[config.mk]
export PLATFORM = ihp-sg13g2
export DESIGN_NAME = hs_responder
export DESIGN_NICKNAME = d
export VERILOG_FILES = /design/src/rtl/hs_pkg.sv /design/src/rtl/hs_lat_counter.sv /design/src/rtl/hs_responder.sv
export SDC_FILE = /design/constraint.sdc
export NUM_CORES = 1
export LEC_CHECK = 0
export ABC_AREA = 1
export BUFFER_PORTS_ARGS = -buffer_cell sg13g2_buf_2
export CELL_PAD_IN_SITES_DETAIL_PLACEMENT = 0
export CELL_PAD_IN_SITES_GLOBAL_PLACEMENT = 1
export CORE_MARGIN = 22
export CORE_UTILIZATION = 48
export CTS_BUF_LIST = sg13g2_buf_4 sg13g2_buf_8 sg13g2_buf_16
export DETAILED_ROUTE_END_ITERATION = 12
export PLACE_DENSITY_LB_ADDON = 0.3
export SLEW_MARGIN = 30
export SYNTH_ARGS = -nofsm -noshare
export SYNTH_HDL_FRONTEND = slang
export SYNTH_SLANG_ARGS = --single-unit
[constraint.sdc]
create_clock -name clk -period 5.13 [get_ports clk]
set_input_delay 1.026 -clock clk [delete_from_list [all_inputs] [get_ports clk]]
set_output_delay 1.026 -clock clk [all_outputs]
set_load 0.005 [all_outputs]
[src/rtl/hs_pkg.sv]
// hs_pkg: shared types and helpers for the req/ack/done responder.
package hs_pkg;
    localparam int LAT_W = 3;

    typedef enum logic [2:0] {IDLE, READY, WAIT, ACK, DONE} hs_state_e;

    function automatic logic [LAT_W-1:0] hs_clamp_lat(input logic [LAT_W-1:0] lat,
                                                      input logic [LAT_W-1:0] min_lat,
                                                      input logic [LAT_W-1:0] max_lat);
        return (lat < min_lat) ? min_lat : ((lat > max_lat) ? max_lat : lat);
    endfunction
endpackage

[src/rtl/hs_lat_counter.sv]
// hs_lat_counter: loadable down-counter; expire marks the cycle whose edge must enter ACK.
module hs_lat_counter
    import hs_pkg::*;
(
    input  logic             clk,
    input  logic             rst_n,
    input  logic             load,
    input  logic [LAT_W-1:0] lat,
    output logic             expire,
    output logic             busy
);
    logic [LAT_W-1:0] cnt_q, cnt_d;

    // Loading L-1 makes the count reach 1 exactly one edge before ack must show.
    always_comb begin
        cnt_d = load ? lat - LAT_W'(1) : ((cnt_q != '0) ? cnt_q - LAT_W'(1) : '0);
    end

    always_ff @(posedge clk) begin
        if (!rst_n) cnt_q <= '0;
        else        cnt_q <= cnt_d;
    end

    assign expire = (cnt_q == LAT_W'(1));
    assign busy   = (cnt_q != '0);
endmodule

[src/rtl/hs_responder.sv]
// hs_responder: responder side of the req/ack/done handshake with a one-entry pending slot.
module hs_responder
    import hs_pkg::*;
#(
    parameter int MIN_LAT = 1,
    parameter int MAX_LAT = 5,
    parameter int DATA_W  = 8
) (
    input  logic              clk,
    input  logic              rst_n,
    input  logic              start,
    input  logic              req,
    input  logic [LAT_W-1:0]  lat_cfg,
    input  logic [DATA_W-1:0] req_data,
    output logic              ack,
    output logic              done,
    output logic [DATA_W-1:0] data,
    output logic              busy,
    output logic              ovf,
    output logic [15:0]       txn_cnt
);
    hs_state_e         state_q, state_d;
    logic [DATA_W-1:0] cur_data_q, cur_data_d, slot_data_q, slot_data_d, data_q, data_d;
    logic [LAT_W-1:0]  slot_lat_q, slot_lat_d, req_lat, cap_lat;
    logic [DATA_W-1:0] cap_data;
    logic              slot_full_q, slot_full_d, ack_q, ack_d, done_q, done_d;
    logic              busy_q, busy_d, ovf_q, ovf_d;
    logic [15:0]       txn_cnt_q, txn_cnt_d;
    logic              take_slot, cap, store, in_flight, expire, cnt_busy;

    hs_lat_counter u_cnt (
        .clk    (clk),
        .rst_n  (rst_n),
        .load   (cap),
        .lat    (cap_lat),
        .expire (expire),
        .busy   (cnt_busy)
    );

    always_comb begin
        req_lat     = hs_clamp_lat(lat_cfg, LAT_W'(MIN_LAT), LAT_W'(MAX_LAT));
        in_flight   = state_q inside {WAIT, ACK, DONE};
        take_slot   = (state_q == DONE) && slot_full_q;
        // A req in DONE with an empty slot bypasses the slot and starts immediately.
        cap         = take_slot || (req && (state_q == READY || (state_q == DONE && !slot_full_q)));
        cap_lat     = take_slot ? slot_lat_q : req_lat;
        cap_data    = take_slot ? slot_data_q : req_data;
        store       = req && !slot_full_q && (state_q == WAIT || state_q == ACK);
        state_d     = state_q;
        case (state_q)
            IDLE:    state_d = start ? READY : IDLE;
            WAIT:    state_d = (expire || !cnt_busy) ? ACK : WAIT;
            ACK:     state_d = DONE;
            DONE:    state_d = READY;
            default: state_d = state_q;
        endcase
        if (cap) state_d = (cap_lat == LAT_W'(1)) ? ACK : WAIT;
        cur_data_d  = cap ? cap_data : cur_data_q;
        slot_full_d = store || (slot_full_q && !take_slot);
        slot_data_d = store ? req_data : slot_data_q;
        slot_lat_d  = store ? req_lat : slot_lat_q;
        ovf_d       = ovf_q || (req && in_flight && slot_full_q);
        ack_d       = (state_d == ACK);
        done_d      = (state_d == DONE);
        busy_d      = state_d inside {WAIT, ACK, DONE};
        data_d      = ack_d ? cur_data_d : data_q;
        txn_cnt_d   = txn_cnt_q + 16'(done_d);
    end

    always_ff @(posedge clk) begin
        if (!rst_n) begin
            state_q     <= IDLE;
            cur_data_q  <= '0;
            slot_data_q <= '0;
            slot_lat_q  <= '0;
            slot_full_q <= 1'b0;
            data_q      <= '0;
            ack_q       <= 1'b0;
            done_q      <= 1'b0;
            busy_q      <= 1'b0;
            ovf_q       <= 1'b0;
            txn_cnt_q   <= '0;
        end else begin
            state_q     <= state_d;
            cur_data_q  <= cur_data_d;
            slot_data_q <= slot_data_d;
            slot_lat_q  <= slot_lat_d;
            slot_full_q <= slot_full_d;
            data_q      <= data_d;
            ack_q       <= ack_d;
            done_q      <= done_d;
            busy_q      <= busy_d;
            ovf_q       <= ovf_d;
            txn_cnt_q   <= txn_cnt_d;
        end
    end

    assign ack     = ack_q;
    assign done    = done_q;
    assign data    = data_q;
    assign busy    = busy_q;
    assign ovf     = ovf_q;
    assign txn_cnt = txn_cnt_q;
endmodule

---- After elaboration in Yosys (flattened, before gate mapping) ----
Cells that the tools add are included.
W data, S select, Z words.
word-level totals
  input bits .............................. 15
  output and inout bits ................... 28
  bits in registers ....................... 54
  logic and storage cells ................. 59
operators by class
  order comparisons ....................... 2
  reductions and logical operators ........ 21
  equal/unequal tests ..................... 9
  $add $sub $neg .......................... 3
  multiplexer cells ....................... 12
operators with widths
  kind                   count
  $mux W3                6
  $add A16 B1 Y16        1
  $mux W8                2
  $eq A3 B2 Y1 const B   4
  $pmux W3 S4            1
  $eq A3 B1 Y1 const B   3
  $reduce_bool A3 Y1     3
  $logic_and A1 B1 Y1    8
  $eq A3 B3 Y1 const B   2
  $logic_or A1 B1 Y1     6
  $sub A3 B1 Y3 const B  2
  $gt A3 B3 Y1 const B   1
  $logic_not A1 Y1       3
  $logic_not A3 Y1       1
  $lt A3 B1 Y1 const B   1
  $mux W1                3

---- Logic depth before layout (Yosys ltp) ----
Gate-level depths: netlist of the first run.
  depth after elaboration ................. 9
  depth in mapped cells ................... 16
  gate-level depth less buffers ........... 15

---- By module ----
Synthesis of the first run repeated with hierarchy kept, for this count alone.
unflattened totals
  cell total of the unflattened synthesis .. 300
  area, all modules ....................... 4655.8 um2
by module, submodules not included
  module          cells each  sequential area each (um2)  area each (um2)  times used
  hs_responder    272         2498.4                      4280.2           1
  hs_lat_counter  28          147.0                       375.6            1

---- Worst setup path before layout of the first run ----
Ideal clock, no wire load.
  path type ............................... input to register
  start ................................... in lat_cfg[1]
  end ..................................... reg data_q[5], in the netlist data[5]
  buffers on the path ..................... 1
  library setup time ...................... 0.124 ns
  slack ................................... 3.109 ns
  required time ........................... 5.006 ns
  cell stages on the path ................. 12
  data arrival time ....................... 1.897 ns
  cells stage by stage .................... inv_1 a21oi_1 o21ai_1 o21ai_1 nor2_1 nand3_1 nand2_1 nand2_1 inv_2 buf_2 o21ai_1 a21oi_1
on the way
  word-level cells in the longest chain between the ends .. 8
  elaborated cells on any way between the ends .. 9
  those cells by class .................... order compare (2); eq/ne (2); mux (5)
ends and longest elaborated chain
  what                  line                RTL
  from (decl)           hs_responder.sv:13  input logic [LAT_W-1:0] lat_cfg,
  $gt A3 B3 Y1          hs_pkg.sv:10        return (lat < min_lat) ? min_lat : ((lat > max_lat) ? max_lat : lat);
  $mux W3               hs_pkg.sv:10
  $mux W3 (*)           hs_pkg.sv:10
  $mux W3 (*)           hs_responder.sv:46  cap_lat = take_slot ? slot_lat_q : req_lat;
  $eq A3 B1 Y1 (*)      hs_responder.sv:57  if (cap) state_d = (cap_lat == LAT_W'(1)) ? ACK : WAIT;
  $mux W1 (*)           hs_responder.sv:57
  $mux W3 (*)           hs_responder.sv:57
  $eq A3 B2 Y1 (*)      hs_responder.sv:63  ack_d = (state_d == ACK);
  to (signal assigned)  hs_responder.sv:89  data_q <= data_d;
  to (decl)             hs_responder.sv:23  logic [DATA_W-1:0] cur_data_q, cur_data_d, slot_data_q, slot_data_d, data_q, data_d;
Mark *: on every way between the ends. The rest lies on a longest branch, timed or not.
A chain may end at the register's enable or synchronous reset.

---- Final worst setup path of the first run ----
  start ................................... in lat_cfg[2]
  end ..................................... reg data_q[6], in the netlist data[6]
The elaborated chain is that of the path after synthesis.

==> impl_metrics.tcl, run 1 <==
set metrics [dict create \
    avgSynthCellArea_um2 15.6 \
    place_congestion 0.492 \
    first_iter_violations 56 \
    grt_max_degree 9 \
    netlist_area_um2 4570 \
    via_per_inst 4.92 \
    cts_setup_buffers 0 \
    min_to "slot_data_q[6]" \
    critical_path_class "input port to flip-flop" \
    finalSetupTns_ns 0 \
    r2r_slack_ns 3.20 \
    portBuffers 42 \
    clock.fmax_mhz 461 \
    synth_top_area_share_pct 57.9 \
    finalMaxSlewViolations 0 \
    slew_headroom_pct 91.4 \
    setup_viol 0 \
    antenna_found_initial 0 \
    drive_above_1_share_pct 15.7 \
    final_cell_mix "dfrbpq_1 (54), tiehi (54), o21ai_1 (45)" \
    finalInstanceArea_um2 5500 \
    rsz0062_at_grt "false" \
    clk_latency_ns 0.24 \
    cts_tree "built" \
    critPathCaptureType "flip-flop" \
    wl_per_cell_um 18.1 \
    whs_path_depth 2 \
    dp.cells 391 \
    fillers 518 \
    worst_pin_slew_ns 0.214 \
    skew_ns 0.00400 \
    antenna_cells 0 \
    synth_cell_type_count 23 \
    num_io_pins 43 \
    rows 25 \
    hold_path_startpoint "slot_data_q[6]" \
    cp-start-kind "input port" \
    r2r_end "txn_cnt[15]" \
    die_y_um 142 \
    hold_viol 0 \
    max_cap_violations 0 \
    cp_max_fo 8 \
    ant_nets 0 \
    cts_made_buffers 9 \
    dpl_cell_area_um2 5360 \
    yosysWarnings 1 \
    post-dp-hpwl_um 5790 \
    clockRootBuffer "buf_4" \
    dieArea_um2 20000 \
    seq_area_frac_synth_pct 57.9 \
    fin_crit_sh_pct 42.3 \
    synthCells 292 \
    vias 1977 \
    dr.pass1.iters 4 \
    multi_input_area_um2 1580 \
    r2r_cells 12 \
    seqCellArea_um2 2650 \
    clock_sinks 54 \
    grt_pass1_vias 2085 \
    overflow 0 \
    yosys-top-cells-area "dfrbpq_1 (58%), o21ai_1 (8.9%), a21oi_1 (6.2%), nor2_1 (5.7%), inv_1 (4.8%)" \
    fin_nets 417 \
    min_path_type "flip-flop to flip-flop" \
    ctsResizeCount 0 \
    vdd_drop_max_mv 1.19 \
    num_tap_cells 0 \
    clkSlewWorstSetupHoldPaths_ns 0.05 \
    hold_ws_ns 0.296 \
    p_leak_uw 0.249 \
    syn2layout_area_growth_pct 20.5 \
    grt_pass1_wl_um 11700 \
    drv_fanout 0 \
    regToRegStartpoint "state_q[2]" \
    power_density_nw_per_um2 155 \
    start_util_pct 49.6 \
    min_period_ns 2.17 \
    worstPathArrival_ns 2.28 \
    drcViolationCount 0 \
    yosysTopAreaCell "dfrbpq_1" \
    clock_path_buffers 2 \
    wirelength_um 7260 \
    final_cells 402 \
    grt_use_total_pct 5.29 \
    die_x_um 142 \
    holdBufCountCts 0 \
    coreArea_um2 9210 \
    htree_num_levels 3 \
    status "finished, final reports clean" \
    required_ns 5.24 \
    ys_ff_latch 54 \
]
-- critical path: stages --
cell and delay, ns:
buf_2 0.07, inv_1 0.04, o21ai_1 0.13, o21ai_1 0.12, nor2_1 0.11, nand3_1 0.12
nand2_1 0.06, nand2_1 0.08, inv_2 0.06, buf_1 0.12, buf_1 0.18, o21ai_1 0.09
a21oi_1 0.07
-- power breakdown --
group          switching (µW)  internal [µW]  total [µW]
combinational            49.9           30.0        79.9
sequential               8.15            609         617
clock                    87.5           65.9         154
total                     146            705         850
-- flip-flops by register name, indices dropped and copies added (netlist names) --
name	count
state_q	3
ovf	1
done	1
data	8
slot_full_q	1
txn_cnt	16
ack	1
slot_data_q	8
cur_data_q	8
busy	1
u_cnt.cnt_q	3
slot_lat_q	3
-- per-layer routing --
layer	track usage, %	wire length [µm]	vias to the layer above
Metal2	13.5	4100	820
Metal1	-	-	1147
Metal3	8.31	3130	10
Metal4	0	30	0
Metal5	0	0	-
-- cell families after synthesis --
logic type             synth area share (%)
buffers and inverters                  7.43
XOR/XNOR                              0.318
AO/OA/AOI/OAI                          15.4
other                                 0.159
flip-flops                             57.9
AND/OR/NAND/NOR                        18.8
-- final cells by class --
type                            count  share of cell area [%]
Inverter                           43                    4.42
Multi-Input combinational cell    181                    28.7
Clock buffer                        9                    2.37
Timing Repair Buffer               59                    9.17
Sequential cell                    54                    48.1
Clock inverter                      2                   0.198
Tie cell                           54                    7.12
-- synthesized netlist by cell type (all sizes together) --
library cell / n
nand3: 10
xnor2: 1
nand2: 30
a21oi: 32
o21ai: 45
dfrbpq: 54
nor2: 37
nor2b: 3
buf: 13
nand2b: 3
nor3: 19
inv: 43
and2: 1
tiehi: 1
-- metrics by stage --
step | total power [µW] | setup slack, ns | util (%)
after floorplan | 676 | 3.11 | -
after global placement | 704 | 2.80 | 58.2
after detailed placement | 706 | 2.74 | 58.2
after CTS | 856 | 2.97 | 59.8
after global routing | 884 | 2.84 | 59.8
final | 850 | 2.96 | 59.8
-- worst max path at each step --
stage	start	endpoint	slack (ns)	depth (start not counted)
2_1_floorplan	lat_cfg[1]	data[5]	3.11	12
3_3_place_gp	lat_cfg[2]	data[2]	2.80	13
3_5_place_dp	lat_cfg[2]	data[1]	2.74	14
4_1_cts	lat_cfg[2]	data[1]	2.97	13
5_1_grt	lat_cfg[1]	data[5]	2.84	14
6_report	lat_cfg[2]	data[6]	2.96	13
Note: power is estimated with default switching activity, not from simulation.
==> run 2, diff against run 1 <==
--- a/config.mk
+++ b/config.mk
@@ -5,12 +5,12 @@
 export SDC_FILE = /design/constraint.sdc
 export NUM_CORES = 1
 export LEC_CHECK = 0
-export ABC_AREA = 1
+export ABC_AREA = 0
 export BUFFER_PORTS_ARGS = -buffer_cell sg13g2_buf_2
 export CELL_PAD_IN_SITES_DETAIL_PLACEMENT = 0
 export CELL_PAD_IN_SITES_GLOBAL_PLACEMENT = 1
 export CORE_MARGIN = 22
-export CORE_UTILIZATION = 48
+export CORE_UTILIZATION = 42
 export CTS_BUF_LIST = sg13g2_buf_4 sg13g2_buf_8 sg13g2_buf_16
 export DETAILED_ROUTE_END_ITERATION = 12
 export PLACE_DENSITY_LB_ADDON = 0.3
==> constraint.sdc (replaced) <==
create_clock -name clk -period 1.9 [get_ports clk]
set_input_delay 0.38 -clock clk [delete_from_list [all_inputs] [get_ports clk]]
set_output_delay 0.38 -clock clk [all_outputs]
set_load 0.005 [all_outputs]
==> run 2 against run 1 <==
Count of clock-buffer cells in the layout unchanged; worst setup slack got worse by 2.6 ns; design area increased by 8.8%; largest cell class unchanged; synthesized cell count decreased by 4.1%; flip-flop and latch count unchanged; global-route usage decreased by 0.27 points; first-iteration DRC count increased by 38%; cell count decreased by 2.0%.
==> impl_metrics.tcl, run 2 <==
set metrics [dict create \
    status "finished, final reports clean" \
    dp_slack_ns 0.264 \
    grt_pass1_vias 2168 \
    cts_setup_buffers 0 \
    seq_area_frac_synth_pct 52.4 \
    antenna_found_initial 0 \
    post-dp-hpwl_um 6720 \
    vias 2043 \
    holdBufCountCts 0 \
    yosys-top-cells-area "dfrbpq_1 (52%), mux2_1 (9.3%), and2_1 (4.3%), nor2_1 (3.4%), xor2_1 (3.4%)" \
    num_tap_cells 0 \
    rsz0062_at_grt "false" \
    place_congestion 0.493 \
    critPathCaptureType "flip-flop" \
    synth.mux.area_fraction_pct 9.73 \
    clkSlewWorstSetupHoldPaths_ns 0.05 \
    die_y_um 154 \
    cp_max_fo 7 \
    vdd_drop_max_mv 3.32 \
    synthCells 280 \
    clock_path_buffers 2 \
    fin_crit_sh_pct 80.8 \
    min_period_ns 1.54 \
    setup_viol 0 \
    wirelength_um 8550 \
    synth_top_area_share_pct 52.4 \
    portBuffers 42 \
    slew_headroom_pct 88.5 \
    synthFlopType "dfrbpq_1" \
    die_x_um 154 \
    synth_compound_gate_area_share_pct 6.75 \
    skew_ns 0.00550 \
    dp.cells 383 \
    grt_use_total_pct 5.02 \
    finalMaxSlewViolations 0 \
    worstPathCellList "buf_1 -> nand2b_1 -> nor4_2 -> buf_1 -> nand4_1 -> xor2_1 -> nor2_1" \
    crit_end "txn_cnt[9]" \
    fillers 685 \
    hold_path_startpoint "cur_data_q[1]" \
    clock.fmax_mhz 651 \
    num_io_pins 43 \
    regToRegStartpoint "state_q[1]" \
    rows 28 \
    ys_ff_latch 54 \
    p_leak_uw 0.370 \
    yosysTopAreaCell "dfrbpq_1" \
    slowest_stage "nor4_2" \
    critPathLaunch "state_q[1]" \
    start_util_pct 43.6 \
    fin_ws_ns 0.365 \
    avgSynthCellArea_um2 18.0 \
    cts_tree "built" \
    critical_path_class "flip-flop to flip-flop" \
    crit_top_cell "buf_1" \
    hold_viol 0 \
    antenna_cells 0 \
    yosysWarnings 1 \
    fin_nets 409 \
    wl_per_cell_um 21.7 \
    drv_fanout 0 \
    htree_num_levels 3 \
    finalSetupTns_ns 0 \
    dr.pass1.iters 4 \
    synth-xor-area-share_pct 5.17 \
    ctsResizeCount 0 \
    grt_max_degree 9 \
    r2r_end "txn_cnt[9]" \
    synth_cell_type_count 33 \
    netlist_area_um2 5050 \
    cts_made_buffers 9 \
    power_density_nw_per_um2 372 \
    dieArea_um2 23600 \
    cp-start-kind "flip-flop" \
    synth_common_cells "dfrbpq_1 (54), mux2_1 (26), and2_1 (24), nor2_1 (24), o21ai_1 (19)" \
    crit_path_max_incr_delay_ns 0.28 \
    clock_sinks 54 \
    drive_above_1_share_pct 14.5 \
    synth.most_common_cell "dfrbpq_1" \
    via_per_inst 5.19 \
    r2r_cells 7 \
    min_path_type "flip-flop to flip-flop" \
    final_cell_mix "dfrbpq_1 (54), tiehi (54), buf_2 (42)" \
    required_ns 2.02 \
    synth_comb_area_leader "simple AND/OR/NAND/NOR gates" \
    coreArea_um2 11600 \
    overflow 0 \
    largest_reg_flops 16 \
    worst_pin_slew_ns 0.289 \
    r2r_slack_ns 0.36 \
    first_iter_violations 77 \
    drcViolationCount 0 \
    worstPathArrival_ns 1.65 \
    clk_latency_ns 0.24 \
    grt_pass1_wl_um 13300 \
    clockRootBuffer "buf_4" \
    syn2layout_area_growth_pct 18.5 \
    final_cells 394 \
    max_cap_violations 0 \
    synth-simple-area-share_pct 21.9 \
    ant_nets 0 \
]
## run 2: cell types whose count changed in the layout (fill, tap and decap cells not counted), sizes merged, moves of 7 or more
cell and delta:
and4 +10, nand2 -17, inv -34, o21ai -26, a21oi -18, buf +7, xor2 +12, and2 +23
mux2 +27, nor2 -12
## run 2: final cells by class
type	instances	area [µm²]	area share, %
Clock inverter	2	10.9	0.182
Timing Repair Buffer	66	555	9.28
Sequential cell	54	2650	44.2
Clock buffer	9	131	2.18
Multi-Input combinational cell	200	2200	36.8
Inverter	9	49.0	0.818
Tie cell	54	392	6.55
## run 2: critical path, delay by kind of cell, from the launching register on
kind	cells	cell delay (ns)
xor gates and xnor gates	1	0.13
DFF	1	0.26
and+or+nand+nor	4	0.68
buffers and inverters	2	0.35
## run 2: cell families (layout without fill, tap and decap cells)
logic type / after synthesis / count (layout)
simple gates: 119 / 119
buf+inv: 25 / 86
mux: 27 / 27
flops: 54 / 54
other cells: 1 / 54
xor+xnor: 18 / 18
compound gates: 36 / 36
## run 2: routing by layer
layer	GRT usage, %	part of all wire [%]	vias to the layer above	routed length (µm)
Metal5	0	0	-	0
Metal4	0	0.76	0	65
Metal3	8.05	43	17	3710
Metal2	12.6	56	852	4770
Metal1	-	-	1174	-
## run 2: metrics by stage
| step | power, µW | util, % | hold slack, ns | area [µm²] |
|---|---|---|---|---|
| 2_1_floorplan | 1770 | - | 0.269 | 5440 |
| 3_3_place_gp | 1830 | 50.5 | 0.286 | 5840 |
| 3_5_place_dp | 1830 | 50.5 | 0.289 | 5840 |
| 4_1_cts | 2240 | 51.7 | 0.303 | 5990 |
| 5_1_grt | 2300 | 51.7 | 0.318 | 5990 |
| 6_report | 2220 | 51.7 | 0.299 | 5990 |
## run 2: worst min path at each step
stage / end / cells after the start
final: cur_data_q[1] / 2
after detailed placement: cur_data_q[7] / 2
after CTS: cur_data_q[7] / 2
after floorplan: cur_data_q[0] / 2
after global routing: cur_data_q[5] / 2
after global placement: cur_data_q[3] / 2
## run 2: report_power, final
| part | switching (µW) | internal, µW | total (µW) |
|---|---|---|---|
| registers | 17.3 | 1590 | 1610 |
| logic | 110 | 88.6 | 199 |
| clock network | 241 | 178 | 419 |
| total | 369 | 1860 | 2220 |
==> run 3, diff against run 2 <==
--- a/config.mk
+++ b/config.mk
@@ -5,12 +5,12 @@
 export SDC_FILE = /design/constraint.sdc
 export NUM_CORES = 1
 export LEC_CHECK = 0
-export ABC_AREA = 0
+export ABC_AREA = 1
 export BUFFER_PORTS_ARGS = -buffer_cell sg13g2_buf_2
 export CELL_PAD_IN_SITES_DETAIL_PLACEMENT = 0
 export CELL_PAD_IN_SITES_GLOBAL_PLACEMENT = 1
 export CORE_MARGIN = 22
-export CORE_UTILIZATION = 42
+export CORE_UTILIZATION = 40
 export CTS_BUF_LIST = sg13g2_buf_4 sg13g2_buf_8 sg13g2_buf_16
 export DETAILED_ROUTE_END_ITERATION = 12
 export PLACE_DENSITY_LB_ADDON = 0.3
==> constraint.sdc (replaced) <==
create_clock -name clk -period 1.3 [get_ports clk]
set_input_delay 0.26 -clock clk [delete_from_list [all_inputs] [get_ports clk]]
set_output_delay 0.26 -clock clk [all_outputs]
set_load 0.005 [all_outputs]
==> run 3 against run 2 <==
Clock power rose by 53%; sequential share of layout area fell by 2.2 points; fmax rose by 3.0%; wire length fell by 2.2%; register-to-register slack got worse by 0.56 ns; critical path depth rose by 9; critical path type unchanged; the flow now finishes with violations (negative setup slack); first-iteration DRC count fell by 6.5%; cell count rose by 20%; count of clock-buffer cells in the layout did not move; via count rose by 10%.
==> impl_metrics.tcl, run 3 (synthesized netlist as in run 1, its figures left out) <==
set metrics [dict create \
    finalMaxSlewViolations 0 \
    clockRootBuffer "buf_4" \
    switching_share_pct 18.1 \
    dr.pass1.iters 4 \
    via_per_inst 4.75 \
    pwr-share-clk_pct 18.2 \
    drv_fanout 0 \
    grt_use_total_pct 5.08 \
    place_congestion 0.506 \
    clock_sinks 54 \
    intPower_uw 2880 \
    drcViolationCount 0 \
    hold_viol 0 \
    fillers 670 \
    portBuffers 42 \
    final_cell_mix "buf_1 (63), tiehi (54), buf_2 (52)" \
    coreArea_um2 11300 \
    first_iter_violations 72 \
    fin_nets 483 \
    antenna_cells 0 \
    min_path_type "input port to flip-flop" \
    setup_viol 15 \
    clk_latency_ns 0.23 \
    slew_headroom_pct 90.4 \
    max_cap_violations 0 \
    seqCellArea_um2 2650 \
    hold_path_startpoint "req" \
    die_y_um 151 \
    clock_path_buffers 2 \
    cp-start-kind "flip-flop" \
    htree_num_levels 3 \
    power_density_nw_per_um2 558 \
    cts_made_buffers 9 \
    die_x_um 151 \
    critPathCaptureType "flip-flop" \
    start_util_pct 40.5 \
    postLayoutCoreUtil_pct 55.9 \
    clock.fmax_mhz 671 \
    num_tap_cells 0 \
    worst_pin_slew_ns 0.241 \
    drive_above_1_share_pct 22.8 \
    wl_per_cell_um 17.7 \
    fin_ws_ns -0.191 \
    syn2layout_area_growth_pct 38.0 \
    multi_input_area_um2 1650 \
    grt_pass1_wl_um 12900 \
    cts_tree "built" \
    post-dp-hpwl_um 6360 \
    worstPathArrival_ns 1.60 \
    clkSlewWorstSetupHoldPaths_ns 0.06 \
    required_ns 1.41 \
    dieArea_um2 22800 \
    largest_reg_flops 16 \
    num_io_pins 43 \
    wirelength_um 8350 \
    r2r_slack_ns -0.19 \
    p_leak_uw 0.337 \
    overflow 0 \
    whs_path_depth 3 \
    critical_path_class "flip-flop to flip-flop" \
    r2r_end "state_q[0]" \
    cp_max_fo 4 \
    dpl_cell_area_um2 5720 \
    finalInstanceArea_um2 6310 \
    fin_crit_sh_pct 115 \
    power.switching_uw 636 \
    critPathLaunch "state_q[2]" \
    violations "negative setup slack" \
    grt_pass1_vias 2258 \
    grt_max_degree 9 \
    r2r_cells 16 \
    vdd_drop_max_mv 5.19 \
    holdBufCountCts 0 \
    regToRegStartpoint "state_q[2]" \
    hold_ws_ns 0.225 \
    ant_nets 0 \
    min_to "ovf" \
    status "finished with violations" \
    layout_commonest_cell "buf_1" \
    skew_ns 0.00757 \
    antenna_found_initial 0 \
    rows 28 \
    power_frac_seq_pct 69.2 \
    vias 2247 \
    min_period_ns 1.49 \
    rsz0062_at_grt "true" \
    p_comb_share_pct 12.6 \
]
## run 3: worst max-delay path by stage
| stage | endpoint | slack, ns | cells past startpoint |
|---|---|---|---|
| after global placement | txn_cnt[15] | -0.16 | 12 |
| after detailed placement | data[4] | -0.20 | 16 |
| after global routing | state_q[0] | -0.34 | 16 |
| after CTS | txn_cnt[15] | -0.19 | 12 |
| after floorplan | txn_cnt[15] | -0.33 | 12 |
| final | state_q[0] | -0.19 | 16 |
## run 3: final cells by class
| type | instances | share of cell area (%) |
|---|---|---|
| clock buffers | 9 | 2.07 |
| clock inverters | 7 | 0.604 |
| inverters | 43 | 4.00 |
| multi-input cells | 181 | 26.2 |
| flip-flops and latches | 54 | 42.0 |
| tie cells | 54 | 6.22 |
| repair buffers | 125 | 18.9 |
## run 3: per-layer routing
layer   global-route usage [%]  wire length [µm]  vias up
Metal1                       -                 -     1292
Metal2                    13.2              4690      918
Metal3                    7.81              3420       37
Metal4                       0               244        0
Metal5                       0                 0        -
## run 3: power by group through the flow
stage               sequential [µW]  clock [µW]  combinational, µW
CTS                            2430         675                410
detailed placement             2470           0                375
floorplan                      2460           0                214
global route                   2440         733                502
finish                         2440         639                445
global placement               2460           0                368
## run 3: repair_timing
action | 4_1_cts | 5_1_grt
setup endpoints to repair | 26 | 29
pin swaps | 8 | 15
setup buffers | 15 | 9
gates resized for setup | 20 | 30
## run 3: worst max-delay path: stages (launching register included)
cell	delay, ns
dfrbpq_2	0.21
inv_4	0.03
buf_1	0.07
nor2_2	0.08
inv_2	0.04
nor2_2	0.10
buf_2	0.11
nand2_2	0.04
o21ai_1	0.07
nand3_1	0.17
buf_1	0.10
buf_1	0.07
buf_1	0.06
buf_1	0.06
buf_1	0.06
buf_1	0.06
a21oi_1	0.05
## run 3: through the flow
step / std cells / TNS [ns] / total power [µW] / setup WS (ns)
global route: 473 / -5.58 / 3670 / -0.338
floorplan: 345 / -2.20 / 2680 / -0.333
CTS: 466 / -1.48 / 3520 / -0.187
detailed placement: 436 / -2.80 / 2840 / -0.201
global placement: 436 / -1.93 / 2830 / -0.156
finish: 473 / -1.87 / 3520 / -0.191
